File: src/rtl/fwd_hazard_if.sv
// Operand-forwarding / hazard bus between the pipeline (master) and fwd_hazard_unit (slave).
interface fwd_hazard_if #(
    parameter int NUM_RD = 2,
    parameter int REG_AW = 5
);
    logic [NUM_RD*REG_AW-1:0] rs_ID;
    logic [NUM_RD-1:0]        rs_used_ID;
    logic [REG_AW-1:0]        rd_ID;
    logic                     reg_WB_ID;
    logic                     long_issue;
    logic [REG_AW-1:0]        rd_MEM;
    logic [REG_AW-1:0]        rd_WB;
    logic                     reg_WB_MEM;
    logic                     reg_WB_WB;
    logic                     mem_read_MEM;
    logic                     flush;
    logic [NUM_RD*2-1:0]      forward_sel;
    logic                     stall;
    logic                     long_wb;
    logic [REG_AW-1:0]        long_rd;

    modport master (
        output rs_ID, rs_used_ID, rd_ID, reg_WB_ID, long_issue,
               rd_MEM, rd_WB, reg_WB_MEM, reg_WB_WB, mem_read_MEM, flush,
        input  forward_sel, stall, long_wb, long_rd
    );

    modport slave (
        input  rs_ID, rs_used_ID, rd_ID, reg_WB_ID, long_issue,
               rd_MEM, rd_WB, reg_WB_MEM, reg_WB_WB, mem_read_MEM, flush,
        output forward_sel, stall, long_wb, long_rd
    );
endinterface

File: src/rtl/fwd_hazard_unit.sv
// Forwarding, load-use and single-entry long-op scoreboard for the 5-stage pipeline.
// Optional FWD_STATS_EN adds a saturating stall-cycle counter on stall_cnt.
module fwd_hazard_unit #(
    parameter int NUM_RD   = 2,
    parameter int REG_AW   = 5,
    parameter int LONG_LAT = 3
) (
    input  logic         clk,
    input  logic         rst_n,
    fwd_hazard_if.slave  hz
`ifdef FWD_STATS_EN
    ,
    output logic [31:0]  stall_cnt
`endif
);
    localparam int CW = $clog2(LONG_LAT + 1);

    typedef enum logic [1:0] {
        S_IDLE,
        S_BUSY,
        S_DONE
    } sb_state_e;

    sb_state_e         state_q, state_d;
    logic [CW-1:0]     cnt_q, cnt_d;
    logic [REG_AW-1:0] long_rd_q, long_rd_d;

    logic [NUM_RD*2-1:0] fwd_sel;
    logic [REG_AW-1:0]   rs;
    logic                used, mem_hit, wb_hit, long_hit;
    logic                load_use, raw, waw, structural;
    logic                busy, stall, accept;

    assign busy = (state_q == S_BUSY);

    always_comb begin
        fwd_sel  = '0;
        load_use = 1'b0;
        raw      = 1'b0;
        rs       = '0;
        used     = 1'b0;
        mem_hit  = 1'b0;
        wb_hit   = 1'b0;
        long_hit = 1'b0;
        for (int unsigned i = 0; i < NUM_RD; i++) begin
            rs       = hz.rs_ID[i*REG_AW +: REG_AW];
            used     = hz.rs_used_ID[i] && (rs != '0);
            mem_hit  = used && hz.reg_WB_MEM && (hz.rd_MEM == rs);
            wb_hit   = used && hz.reg_WB_WB && (hz.rd_WB == rs);
            long_hit = used && (long_rd_q == rs);
            // A load in MEM cannot forward; its select is irrelevant because the port stalls.
            if (mem_hit && hz.mem_read_MEM)
                load_use = 1'b1;
            if (mem_hit && !hz.mem_read_MEM)
                fwd_sel[i*2 +: 2] = 2'b01;
            else if (long_hit && (state_q == S_DONE))
                fwd_sel[i*2 +: 2] = 2'b11;
            else if (wb_hit)
                fwd_sel[i*2 +: 2] = 2'b10;
            if (long_hit && busy)
                raw = 1'b1;
        end
    end

    assign waw        = busy && hz.reg_WB_ID && (hz.rd_ID == long_rd_q) && (hz.rd_ID != '0);
    assign structural = busy && hz.long_issue;
    assign stall      = load_use | raw | waw | structural;
    assign accept     = hz.long_issue & ~stall & ~hz.flush;

    always_comb begin
        state_d   = state_q;
        cnt_d     = cnt_q;
        long_rd_d = long_rd_q;
        unique case (state_q)
            S_IDLE, S_DONE: begin
                if (accept) begin
                    long_rd_d = hz.rd_ID;
                    if (LONG_LAT == 1) begin
                        state_d = S_DONE;
                        cnt_d   = '0;
                    end else begin
                        state_d = S_BUSY;
                        cnt_d   = CW'(LONG_LAT - 1);
                    end
                end else begin
                    state_d = S_IDLE;
                end
            end
            S_BUSY: begin
                if (cnt_q == CW'(1)) begin
                    state_d = S_DONE;
                    cnt_d   = '0;
                end else begin
                    cnt_d = cnt_q - CW'(1);
                end
            end
            default: begin
                state_d = S_IDLE;
                cnt_d   = '0;
            end
        endcase
        if (hz.flush) begin
            state_d = S_IDLE;
            cnt_d   = '0;
        end
    end

    always_ff @(posedge clk or negedge rst_n) begin
        if (!rst_n) begin
            state_q   <= S_IDLE;
            cnt_q     <= '0;
            long_rd_q <= '0;
        end else begin
            state_q   <= state_d;
            cnt_q     <= cnt_d;
            long_rd_q <= long_rd_d;
        end
    end

    assign hz.forward_sel = fwd_sel;
    assign hz.stall       = stall;
    assign hz.long_wb     = (state_q == S_DONE);
    assign hz.long_rd     = long_rd_q;

`ifdef FWD_STATS_EN
    logic [31:0] stall_cnt_q;

    always_ff @(posedge clk or negedge rst_n) begin
        if (!rst_n)
            stall_cnt_q <= '0;
        else if (stall && (stall_cnt_q != '1))
            stall_cnt_q <= stall_cnt_q + 32'd1;
    end

    assign stall_cnt = stall_cnt_q;
`endif
endmodule

File: src/flat_wrapper.sv
// flat-port wrapper written by rule: the top's interface ports become plain ports
module fwd_hazard_unit_flat 
#(
    parameter int NUM_RD   = 2,
    parameter int REG_AW   = 5,
    parameter int LONG_LAT = 3
)
  (clk, rst_n, hz_rs_ID, hz_rs_used_ID, hz_rd_ID, hz_reg_WB_ID, hz_long_issue, hz_rd_MEM, hz_rd_WB, hz_reg_WB_MEM, hz_reg_WB_WB, hz_mem_read_MEM, hz_flush, hz_forward_sel, hz_stall, hz_long_wb, hz_long_rd);
  fwd_hazard_if #(.NUM_RD(NUM_RD), .REG_AW(REG_AW)) hz_i ();
  input  logic clk;
  input  logic rst_n;
  input wire logic [$bits(hz_i.rs_ID)-1:0] hz_rs_ID;
  input wire logic [$bits(hz_i.rs_used_ID)-1:0] hz_rs_used_ID;
  input wire logic [$bits(hz_i.rd_ID)-1:0] hz_rd_ID;
  input wire logic [$bits(hz_i.reg_WB_ID)-1:0] hz_reg_WB_ID;
  input wire logic [$bits(hz_i.long_issue)-1:0] hz_long_issue;
  input wire logic [$bits(hz_i.rd_MEM)-1:0] hz_rd_MEM;
  input wire logic [$bits(hz_i.rd_WB)-1:0] hz_rd_WB;
  input wire logic [$bits(hz_i.reg_WB_MEM)-1:0] hz_reg_WB_MEM;
  input wire logic [$bits(hz_i.reg_WB_WB)-1:0] hz_reg_WB_WB;
  input wire logic [$bits(hz_i.mem_read_MEM)-1:0] hz_mem_read_MEM;
  input wire logic [$bits(hz_i.flush)-1:0] hz_flush;
  output wire logic [$bits(hz_i.forward_sel)-1:0] hz_forward_sel;
  output wire logic [$bits(hz_i.stall)-1:0] hz_stall;
  output wire logic [$bits(hz_i.long_wb)-1:0] hz_long_wb;
  output wire logic [$bits(hz_i.long_rd)-1:0] hz_long_rd;
  assign hz_i.rs_ID = hz_rs_ID;
  assign hz_i.rs_used_ID = hz_rs_used_ID;
  assign hz_i.rd_ID = hz_rd_ID;
  assign hz_i.reg_WB_ID = hz_reg_WB_ID;
  assign hz_i.long_issue = hz_long_issue;
  assign hz_i.rd_MEM = hz_rd_MEM;
  assign hz_i.rd_WB = hz_rd_WB;
  assign hz_i.reg_WB_MEM = hz_reg_WB_MEM;
  assign hz_i.reg_WB_WB = hz_reg_WB_WB;
  assign hz_i.mem_read_MEM = hz_mem_read_MEM;
  assign hz_i.flush = hz_flush;
  assign hz_forward_sel = hz_i.forward_sel;
  assign hz_stall = hz_i.stall;
  assign hz_long_wb = hz_i.long_wb;
  assign hz_long_rd = hz_i.long_rd;
  fwd_hazard_unit #(.NUM_RD(NUM_RD), .REG_AW(REG_AW), .LONG_LAT(LONG_LAT)) u_core (.clk(clk), .rst_n(rst_n), .hz(hz_i));
endmodule
File: config.mk
export PLATFORM = asap7
export DESIGN_NAME = fwd_hazard_unit_flat
export DESIGN_NICKNAME = d
export VERILOG_FILES = /design/src/rtl/fwd_hazard_if.sv /design/src/rtl/fwd_hazard_unit.sv /design/src/flat_wrapper.sv
export SDC_FILE = /design/constraint.sdc
export NUM_CORES = 1
export LEC_CHECK = 0
export BUFFER_PORTS_ARGS = -buffer_cell BUFx2_ASAP7_75t_R
export CAP_MARGIN = 40
export CORE_ASPECT_RATIO = 2
export CORE_UTILIZATION = 35
export CORNER = BC
export CTS_CLUSTER_DIAMETER = 40
export CTS_CLUSTER_SIZE = 25
export DETAILED_ROUTE_END_ITERATION = 10
export HOLD_SLACK_MARGIN = 10.0
export PLACE_DENSITY_LB_ADDON = 0.2
export SYNTH_ARGS = -nofsm -noshare
export SYNTH_HDL_FRONTEND = slang
export SYNTH_SLANG_ARGS = --single-unit
File: constraint.sdc
# times in ps, capacitances in fF
create_clock -name clk -period 330 [get_ports clk]
set_clock_uncertainty 15 [all_clocks]
set_input_delay 66 -clock clk [delete_from_list [all_inputs] [get_ports clk]]
set_output_delay 66 -clock clk [all_outputs]
set_load 1 [all_outputs]
After elaboration in Yosys (flattened, before gate mapping)
Cells that the tools add are included.
- flip-flop bits (word level): 9
- input bits: 35
- output and inout bits: 11
- add/subtract/negate cells: 1
- eq/ne operators: 12
- multiplexer cells: 18
- bitwise logic cells: 7
- reduce and logical (&&, ||, !) cells: 31
- operators with widths (operator ; count):
    equality test 5 bit ; 7
    logical AND 1 bit ; 24
    2-to-1 mux 2 bit ; 11
    nonzero test 5 bit ; 3
    one-hot mux 2 bit (2 select lines) ; 2
    2-to-1 mux 1 bit ; 5
    equality test 2 x 1 -> 1 bit (second input constant) ; 2
    inequality test 3 x 2 -> 1 bit (second input constant) ; 1
    inequality test 3 bit (second input constant) ; 1
    bitwise OR 1 bit ; 3
    AND 1 bit ; 2
    equality test 2 bit (second input constant) ; 1
    logical NOT 2 bit ; 1
    inverter 1 bit ; 2
    AND reduction 2 bit ; 1
    OR reduction 2 bit ; 1
    subtractor 2 x 1 -> 2 bit (second input constant) ; 1
    logical NOT 1 bit ; 1

Depth between registers and ports, before layout
Gate-level depths: netlist of the first run.
- depth after elaboration: 16
- mapped depth: 6
- mapped depth without buffers: 6

Worst setup path after synthesis of the first run
No wires, ideal clock.
- path type: input to output
- start point: input port hz_rs_ID[4]
- end point: output port hz_stall
- arrival: 190.6 ps
- data required time: 249.0 ps
- slack: 58.4 ps
- stages: 6
- path buffers: 0
- cell sequence: OR4x1 -> OA21x2 -> AND5x2 -> OAI21x1 -> OAI21x1 -> AO21x1
- longest elaborated chain between the ends: 10
- elaborated cells on any way between the ends: 16
- RTL lines (item ; line ; source):
    from (decl) ; flat_wrapper.sv:12 ; input wire logic [$bits(hz_i.rs_ID)-1:0] hz_rs_ID;
    nonzero test 5 bit ; fwd_hazard_unit.sv:47 ; used = hz.rs_used_ID[i] && (rs != '0);
    logical AND 1 bit ; fwd_hazard_unit.sv:47 ;
    logical AND 1 bit (2 in series) ; fwd_hazard_unit.sv:48 ; mem_hit = used && hz.reg_WB_MEM && (hz.rd_MEM == rs);
    logical AND 1 bit ; fwd_hazard_unit.sv:52 ; if (mem_hit && hz.mem_read_MEM)
    2-to-1 mux 1 bit (2 in series) ; fwd_hazard_unit.sv:52 ;
    bitwise OR 1 bit * (3 in series) ; fwd_hazard_unit.sv:67 ; assign stall = load_use | raw | waw | structural;
    to (decl) ; flat_wrapper.sv:24 ; output wire logic [$bits(hz_i.stall)-1:0] hz_stall;
Mark *: on every way between the ends. The rest lies on a longest branch, timed or not.

Final worst setup path of the first run
Ends and elaborated chain as after synthesis.

==> results of run 1 <==
logic make-up (layout without fill, tap and decap cells):
| group | count (synthesis) | in the layout | synth area share [%] |
|---|---|---|---|
| AO/OA/AOI/OAI | 26 | 26 | 18.8 |
| AND/OR/NAND/NOR | 34 | 34 | 22.9 |
| XOR/XNOR | 30 | 30 | 31.3 |
| flip-flops | 9 | 9 | 22.2 |
| buffers and inverters | 16 | 66 | 4.55 |
| other | 1 | 9 | 0.284 |
metrics by stage:
stage                     power, µW  instance area [µm²]  std cells
after floorplan                 123                 15.7        124
after global placement          151                 21.1        238
after detailed placement        151                 21.1        238
after CTS                       181                 21.4        242
after global routing            186                 21.4        242
final                           180                 21.4        242
cell type report:
type | count | area (µm²) | area share [%]
clock buffers | 4 | 0.292 | 1.36
well taps | 68 | 1.98 | 9.27
flip-flops and latches | 9 | 3.41 | 16.0
inverters | 16 | 0.700 | 3.27
tie cells | 9 | 0.394 | 1.84
repair buffers | 46 | 3.37 | 15.7
multi-input cells | 90 | 11.2 | 52.6
cell usage after synthesis:
library cell	instances	area (µm²)
AO33x2	1	0.146
AND2x2	3	0.262
AO22x1	1	0.131
NAND2x1	6	0.525
TIEHIx1	1	0.0437
OA21x2	8	0.816
OA211x2	2	0.233
INVx1	16	0.700
OA222x2	1	0.175
AOI211x1	1	0.175
NAND3x1	1	0.160
DFFASRHQNx1	9	3.41
AO221x1	1	0.146
AND3x1	10	0.875
AOI22x1	1	0.146
AND4x2	2	0.233
NOR2x1	1	0.0875
AND5x2	1	0.292
OAI21x1	2	0.233
AND4x1	4	0.408
OR4x1	3	0.306
AND5x1	2	0.233
XNOR2x2	19	3.05
AO21x1	8	0.700
NAND2x2	1	0.146
XOR2x2	11	1.76
state kept, by name, indices dropped and copies added (netlist names):
name / cells
u_core.cnt_q: 2
u_core.hz.long_rd: 5
u_core.state_q: 2
layer usage:
metal,vias up,GRT usage [%],part of all wire (%)
M3,66,15.2,56
M1,514,-,-
M7,-,0,0
M4,18,1.89,8.5
M5,0,2.33,4.2
M6,0,0,0
M2,663,10.5,30
worst max-delay path: stages:
cell and delay [ps]:
BUFx2 15, OR4x1 27, OA21x2 23, AND5x2 20, OAI21x1 13, OAI21x1 9
AO21x1 16, BUFx2 14
power groups by stage:
stage	combinational (µW)	sequential [µW]	clock, µW
finish	97.2	52.7	30.1
global route	101	53.6	31.3
CTS	97.7	52.9	30.3
detailed placement	97.4	53.6	0
global placement	97.0	53.7	0
floorplan	71.1	51.8	0
worst max-delay path by stage:
| stage | to | startpoint | slack, ps |
|---|---|---|---|
| floorplan | hz_stall | hz_rs_ID[4] | 58 |
| global placement | hz_stall | hz_rs_ID[4] | 45 |
| detailed placement | hz_stall | hz_rs_ID[1] | 44 |
| CTS | hz_stall | hz_rs_ID[4] | 44 |
| global route | hz_stall | hz_rs_ID[4] | 40 |
| finish | hz_stall | hz_rs_ID[4] | 44 |
==> run_results.csv, run 1 <==
group,metric,value,unit
sta,relSlewSlack,84.3,%
clock_network,holdBufCountCts,0,
final_layout,drive_above_1_share,56.9,%
pwr,seqPwrFrac,29.3,%
placed_design,pre_cts_ws,44.0,ps
worst_setup_path,required,249,ps
global_route,grt_first_pass_wirelength,599,µm
sta,drv_slew,0,
placed_design,gp_routability_congestion,0.491,
placed_design,hpwlAfterDp,341,µm
floorplanning,io_pins,46,
floorplanning,die_h,11.4,µm
synth,ys_seq_elements,9,
worst_setup_path,r2r_slack,174,ps
routing,drtIter0Drc,14,
synth,syn_area,15.4,µm²
pwr,irDropWorstVdd,1.59,mV
routing,drc,0,
sta,timing.final.crit_share,86.6,%
routing,vias,1261,
final_layout,num-fill-cells,258,
clock_network,htreeDepth,1,
min_path,min_path_type,"input pin to asynchronous set/reset pin",
synth,synth_cell_type_count,26,
routing,post_drt_wl_per_cell,1.56,µm
clock_network,clkTransAtPathRegs,13,ps
clock_network,clockBufferDepth,2,
sta,hold_violations,0,
pwr,p_per_area,8420,nW/µm²
sta,holdWs,20.2,ps
synth,yosysSeqAreaShare,22.2,%
routing,first_pass_iters,2,
global_route,track_usage,6.29,%
sta,layout_min_cycle_time,286,ps
worst_setup_path,path_class,"input pin to output pin",
clock_network,post-cts-setup-buffers,0,
pwr,switchingPower,60.8,µW
global_route,grt_overflow,0,
final_layout,syn2layout_area_growth,38.9,%
synth,yosysWarnings,1,
clock_network,root_buffer,"BUFx2",
clock_network,postCtsResizedCells,0,
sta,setup_violations,0,
worst_setup_path,startpoint_type,"input pin",
sta,max_freq,3500,MHz
routing,vias_per_cell,5.21,
floorplanning,initial_utilization,36.1,%
routing,wl_m4,32,µm
clock_network,clock_latency,28,ps
pwr,pwr-share-comb,54.0,%
pwr,switching_share,33.8,%
global_route,grt_pass1_vias,1319,
global_route,grt_max_degree,10,
worst_setup_path,worst_r2r_endpoint,"u_core.cnt_q[1]$_DFFE_PN0P_",
sta,setup_ws,44.2,ps
worst_setup_path,cp-end-kind,"output pin",
final_layout,final_cell_mix,"BUFx2 (49), XNOR2x2 (19), INVx1 (16)",
floorplanning,die_w,6.69,µm
final_layout,post-route-util,50.2,%
worst_setup_path,reg2reg_from,"u_core.state_q[0]$_DFFE_PN0P_",
placed_design,portBuffers,45,
run_status,outcome,"finished clean",
pwr,leakage,0.0126,µW
pwr,pwr-share-clk,16.7,%
final_layout,nNetsFinal,210,
clock_network,cts_made_buffers,3,
synth,synth_cells,116,
worst_setup_path,r2r_cells,4,
synth,avgSynthCellArea,0.133,µm²
sta,grt_setup_unrepaired,"false",
routing,m3WireLength,212,µm
floorplanning,coreArea,42.6,µm²
sta,worstMarginPinSlew,50.3,ps
run,drv_cap,0,
floorplanning,rows,34,
floorplanning,dieArea,76.1,µm²
routing,wirelength,377,µm
clock_network,cts_sinks,9,
pwr,p_int,119,µW
final_layout,layout_commonest_cell,"BUFx2",
final_layout,antenna_cells,0,
routing,detail-route-antenna-nets,0,
worst_setup_path,path_max_fanout,4,
clock_network,cts_tree,"done",
sta,tns,0,ps
routing,routedLengthm2,114,µm
worst_setup_path,crit_arrival,205,ps
(Power assumes the default switching activity.)
==> run 2: changes to the inputs <==
==> constraint.sdc (replaced) <==
# times in ps, capacitances in fF
create_clock -name clk -period 330 [get_ports clk]
set_clock_uncertainty 15 [all_clocks]
set_input_delay 66 -clock clk [delete_from_list [all_inputs] [get_ports clk]]
set_output_delay 66 -clock clk [all_outputs]
set_load 0.5 [all_outputs]
==> run 2 against run 1 <==
Effect of this change:
- worst hold slack worse by 0.098 ps
- die area unchanged
- combinational power down 1%
- critical path depth unchanged
- sequential share of layout area unchanged
- core utilization unchanged
- cell area unchanged
- cell count unchanged
==> run_results.csv, run 2 (same netlist as run 1, synthesis figures left out) <==
group,metric,value,unit
run_status,outcome,"finished clean",
clock_network,cts_tree,"done",
sta,drv_slew,0,
worst_setup_path,crit_chain,"BUFx2 -> OR4x1 -> OA21x2 -> AND5x2 -> OAI21x1 -> OAI21x1 -> AO21x1 -> BUFx2",
sta,grt_setup_unrepaired,"false",
worst_setup_path,r2r_cells,4,
sta,layout_min_cycle_time,285,ps
floorplanning,dieArea,76.1,µm²
routing,m3WireLength,213,µm
final_layout,nNetsFinal,210,
worst_setup_path,path_class,"input pin to output pin",
floorplanning,rows,34,
placed_design,hpwlAfterDp,343,µm
sta,relSlewSlack,84.5,%
routing,wl_m4,30,µm
pwr,p_int,119,µW
global_route,grt_overflow,0,
clock_network,cts_made_buffers,3,
routing,drc,0,
worst_setup_path,crit_start,"hz_rs_ID[4]",
floorplanning,coreArea,42.6,µm²
routing,vias,1246,
routing,wirelength,378,µm
final_layout,drive_above_1_share,56.9,%
floorplanning,die_h,11.4,µm
pwr,leakage,0.0126,µW
sta,max_freq,3510,MHz
clock_network,postCtsResizedCells,0,
global_route,grt_max_degree,10,
floorplanning,io_pins,46,
global_route,grt_pass1_vias,1310,
worst_setup_path,worst_r2r_endpoint,"u_core.cnt_q[1]$_DFFE_PN0P_",
routing,drtIter0Drc,19,
worst_setup_path,r2r_slack,174,ps
min_path,min_path_type,"input pin to asynchronous set/reset pin",
placed_design,gp_routability_congestion,0.492,
final_layout,layout_commonest_cell,"BUFx2",
pwr,switching_share,33.3,%
sta,tns,0,ps
floorplanning,die_w,6.69,µm
pwr,pwr-share-comb,53.7,%
floorplanning,initial_utilization,36.1,%
worst_setup_path,startpoint_type,"input pin",
worst_setup_path,crit_arrival,204,ps
run,drv_cap,0,
routing,vias_per_cell,5.15,
sta,worstMarginPinSlew,49.5,ps
routing,first_pass_iters,2,
global_route,track_usage,6.31,%
clock_network,clockBufferDepth,2,
worst_setup_path,setup.worst_path.end,"hz_stall",
pwr,switchingPower,59.6,µW
clock_network,clock_latency,28,ps
worst_setup_path,path_max_fanout,4,
final_layout,syn2layout_area_growth,38.9,%
pwr,seqPwrFrac,29.5,%
worst_setup_path,reg2reg_from,"u_core.state_q[0]$_DFFE_PN0P_",
routing,detail-route-antenna-nets,0,
clock_network,htreeDepth,1,
pwr,p_per_area,8360,nW/µm²
clock_network,holdBufCountCts,0,
clock_network,post-cts-setup-buffers,0,
clock_network,root_buffer,"BUFx2",
final_layout,largest_reg_flops,5,
worst_setup_path,crit_slowest_cell,"OR4x1",
final_layout,num-fill-cells,261,
pwr,pwr-share-clk,16.8,%
worst_setup_path,cp-end-kind,"output pin",
worst_setup_path,cpPeakStageDelay,27,ps
placed_design,portBuffers,45,
worst_setup_path,required,249,ps
sta,holdWs,20.1,ps
final_layout,antenna_cells,0,
sta,hold_violations,0,
routing,routedLengthm2,116,µm
global_route,grt_first_pass_wirelength,593,µm
sta,timing.final.crit_share,86.3,%
final_layout,final_cell_mix,"BUFx2 (49), XNOR2x2 (19), INVx1 (16)",
pwr,irDropWorstVdd,1.56,mV
clock_network,clkTransAtPathRegs,13,ps
sta,setup_violations,0,
routing,post_drt_wl_per_cell,1.56,µm
clock_network,cts_sinks,9,
[run 2: worst min path at each step]
stage | to | cells after the start | slack, ps
finish | u_core.cnt_q[0]$_DFFE_PN0P_ | 1 | 20
global placement | u_core.state_q[1]$_DFFE_PN0P_ | 1 | 30
global route | u_core.hz.long_rd[4]$_DFFE_PN0P_ | 1 | 21
floorplan | u_core.state_q[1]$_DFFE_PN0P_ | 1 | 29
CTS | u_core.state_q[1]$_DFFE_PN0P_ | 1 | 21
detailed placement | u_core.state_q[1]$_DFFE_PN0P_ | 1 | 31
[run 2: cell type report]
class | count | area, µm² | area share (%)
multi-input cells | 90 | 11.2 | 52.6
flip-flops and latches | 9 | 3.41 | 16.0
repair buffers | 46 | 3.37 | 15.7
well taps | 68 | 1.98 | 9.27
inverters | 16 | 0.700 | 3.27
tie cells | 9 | 0.394 | 1.84
clock buffers | 4 | 0.292 | 1.36
[run 2: worst max-delay path, delay by kind of cell]
| family | cells | cell delay (ps) |
|---|---|---|
| buffers and inverters | 2 | 28 |
| AND/OR/NAND/NOR | 2 | 47 |
| AO/OA/AOI/OAI | 4 | 61 |
[run 2: routing by layer]
layer | vias to the layer above | track usage, % | part of all wire [%]
M1 | 514 | - | -
M2 | 651 | 10.5 | 31
M4 | 16 | 1.66 | 7.9
M5 | 0 | 2.71 | 4.8
M7 | - | 0 | 0
M3 | 65 | 15.2 | 56
M6 | 0 | 0 | 0
[run 2: power by group through the flow]
stage | registers, µW | logic, µW | clock network (µW)
3_3_place_gp | 53.7 | 95.9 | 0
5_1_grt | 53.6 | 99.7 | 31.6
3_5_place_dp | 53.7 | 96.3 | 0
4_1_cts | 52.9 | 96.7 | 30.4
2_1_floorplan | 51.8 | 70.1 | 0
6_report | 52.7 | 96.1 | 30.0
[run 2: stage by stage]
step	instances	power, µW	instance area (µm²)	setup slack [ps]	util [%]
2_1_floorplan	124	122	15.7	59.9	-
3_3_place_gp	238	150	21.1	45.6	49.5
3_5_place_dp	238	150	21.1	44.4	49.5
4_1_cts	242	180	21.4	44.4	50.2
5_1_grt	242	185	21.4	39.8	50.2
6_report	242	179	21.4	45.1	50.2
==> run 3: changes to the inputs <==
--- a/config.mk
+++ b/config.mk
@@ -7,14 +7,13 @@
 export LEC_CHECK = 0
 export BUFFER_PORTS_ARGS = -buffer_cell BUFx2_ASAP7_75t_R
 export CAP_MARGIN = 40
-export CORE_ASPECT_RATIO = 2
-export CORE_UTILIZATION = 35
+export CORE_UTILIZATION = 54
 export CORNER = BC
 export CTS_CLUSTER_DIAMETER = 40
-export CTS_CLUSTER_SIZE = 25
 export DETAILED_ROUTE_END_ITERATION = 10
 export HOLD_SLACK_MARGIN = 10.0
 export PLACE_DENSITY_LB_ADDON = 0.2
+export REMOVE_ABC_BUFFERS = 1
 export SYNTH_ARGS = -nofsm -noshare
 export SYNTH_HDL_FRONTEND = slang
 export SYNTH_SLANG_ARGS = --single-unit
==> run 3 against run 2 <==
Effect of this change:
- die area is 29% lower
- cell area is 3.3% lower
- combinational power hardly changed
- sequential power is 0.8% higher
- critical path type unchanged
- critical endpoint unchanged
- largest cell class unchanged
==> run_results.csv, run 3 (same netlist as run 1, synthesis figures left out) <==
group,metric,value,unit
run_status,outcome,"finished clean",
clock_network,clockBufferDepth,2,
sta,grt_setup_unrepaired,"false",
worst_setup_path,worst_r2r_endpoint,"u_core.cnt_q[1]$_DFFE_PN0P_",
sta,relSlewSlack,83.5,%
sta,max_freq,3480,MHz
clock_network,cts_tree,"done",
sta,tns,0,ps
clock_network,holdBufCountCts,0,
floorplanning,die_w,7.34,µm
routing,vias,1360,
clock_network,cts_sinks,9,
global_route,grt_first_pass_wirelength,584,µm
global_route,m4_usage,3.46,%
routing,post_drt_wl_per_cell,1.72,µm
final_layout,nNetsFinal,210,
global_route,grt_pass1_vias,1394,
final_layout,largest_reg_flops,5,
sta,timing.final.crit_share,87.0,%
sta,layout_min_cycle_time,287,ps
floorplanning,io_pins,46,
min_path,min_path_type,"input pin to asynchronous set/reset pin",
sta,hold_violations,0,
global_route,grt.busiest_layer,"M3",
worst_setup_path,crit_chain,"BUFx2 -> OR4x1 -> OA21x2 -> AND5x2 -> OAI21x1 -> OAI21x1 -> AO21x1 -> BUFx2",
worst_setup_path,cp-end-kind,"output pin",
worst_setup_path,path_class,"input pin to output pin",
global_route,grt_overflow,0,
worst_setup_path,reg2reg_from,"u_core.state_q[0]$_DFFE_PN0P_",
global_route,grtUsagem3,17.5,%
final_layout,num-fill-cells,156,
clock_network,postCtsResizedCells,0,
routing,drc,0,
floorplanning,rows,19,
clock_network,cts_made_buffers,3,
routing,first_pass_iters,2,
placed_design,portBuffers,45,
global_route,track_usage,8.68,%
clock_network,clock_latency,29,ps
worst_setup_path,path_max_fanout,4,
worst_setup_path,crit_family,"compound AO/OA/AOI/OAI gates",
sta,worstMarginPinSlew,52.8,ps
routing,detail-route-antenna-nets,0,
clock_network,clkTransAtPathRegs,15,ps
clock_network,htreeDepth,1,
global_route,grt.m2_usage,17.2,%
clock_network,root_buffer,"BUFx2",
worst_setup_path,crit_arrival,206,ps
worst_setup_path,crit_slowest_cell,"OR4x1",
worst_setup_path,setup.worst_path.end,"hz_stall",
routing,wirelength,364,µm
worst_setup_path,crit_start,"hz_rs_ID[4]",
sta,drv_slew,0,
worst_setup_path,r2r_slack,172,ps
routing,vias_per_cell,6.42,
pwr,leakage,0.0128,µW
floorplanning,coreArea,27.1,µm²
worst_setup_path,required,249,ps
pwr,power.total,198,µW
worst_setup_path,crit_cells,8,
final_layout,drive_above_1_share,56.9,%
final_layout,antenna_cells,0,
pwr,irDropWorstVdd,6.38,mV
placed_design,hpwlAfterDp,318,µm
final_layout,final_cell_mix,"BUFx2 (48), XNOR2x2 (19), INVx1 (16)",
worst_setup_path,startpoint_type,"input pin",
run,drv_cap,0,
final_layout,syn2layout_area_growth,34.3,%
floorplanning,die_h,7.34,µm
final_layout,layout_commonest_cell,"BUFx2",
floorplanning,dieArea,53.9,µm²
pwr,p_per_area,9560,nW/µm²
placed_design,gp_routability_congestion,0.513,
sta,setup_violations,0,
worst_setup_path,cpPeakStageDelay,28,ps
floorplanning,initial_utilization,56.7,%
worst_setup_path,r2r_cells,4,
global_route,grt_max_degree,10,
clock_network,post-cts-setup-buffers,0,
worst_setup_path,path_buf_inv,2,
routing,drtIter0Drc,5,
run 3: report_power, final:
| part | internal [µW] | switching, µW | leakage [µW] |
|---|---|---|---|
| Sequential | 41.2 | 11.8 | 0.00100 |
| Combinational | 61.9 | 34.2 | 0.0114 |
| Clock | 32.4 | 15.9 | 0.000359 |
run 3: per-layer routing:
layer	up-vias	part of all wire [%]	wire (µm)
M2	695	32	115
M4	36	12	45
M7	-	0	0
M6	0	0	0
M3	115	47	170
M5	0	9.1	33
M1	514	-	-
run 3: cell type report:
type | count | area, µm² | area share, %
inverter | 16 | 0.700 | 3.39
sequential | 9 | 3.41 | 16.5
clock buffer | 4 | 0.452 | 2.19
multi-input combinational | 90 | 11.2 | 54.4
tie | 9 | 0.394 | 1.90
tap | 38 | 1.11 | 5.36
timing repair buffer | 46 | 3.37 | 16.3
run 3: worst min-delay path by stage:
stage | to | slack, ps | cells after the start
5_1_grt | u_core.cnt_q[1]$_DFFE_PN0P_ | 18 | 1
6_report | u_core.cnt_q[1]$_DFFE_PN0P_ | 18 | 1
3_5_place_dp | u_core.state_q[1]$_DFFE_PN0P_ | 31 | 1
3_3_place_gp | u_core.state_q[1]$_DFFE_PN0P_ | 31 | 1
4_1_cts | u_core.hz.long_rd[3]$_DFFE_PN0P_ | 19 | 1
2_1_floorplan | u_core.state_q[1]$_DFFE_PN0P_ | 29 | 1
run 3: metrics by stage:
stage / setup WS, ps / hold slack, ps / instances / instance area [µm²] / utilization, %
floorplan: 59.9 / 29.4 / 124 / 15.7 / -
global placement: 47.8 / 30.8 / 208 / 20.2 / 74.5
detailed placement: 44.3 / 31.5 / 208 / 20.2 / 74.5
CTS: 43.8 / 18.6 / 212 / 20.7 / 76.2
global route: 39.7 / 17.8 / 212 / 20.7 / 76.2
finish: 42.9 / 18.3 / 212 / 20.7 / 76.2
run 3: worst register-to-register path, delay by kind of cell (launching register included):
family                 cells  stage delay, ps
buffers and inverters      1              22
AND/OR/NAND/NOR            1              26
flip-flops                 1              47
AO/OA/AOI/OAI              2              35
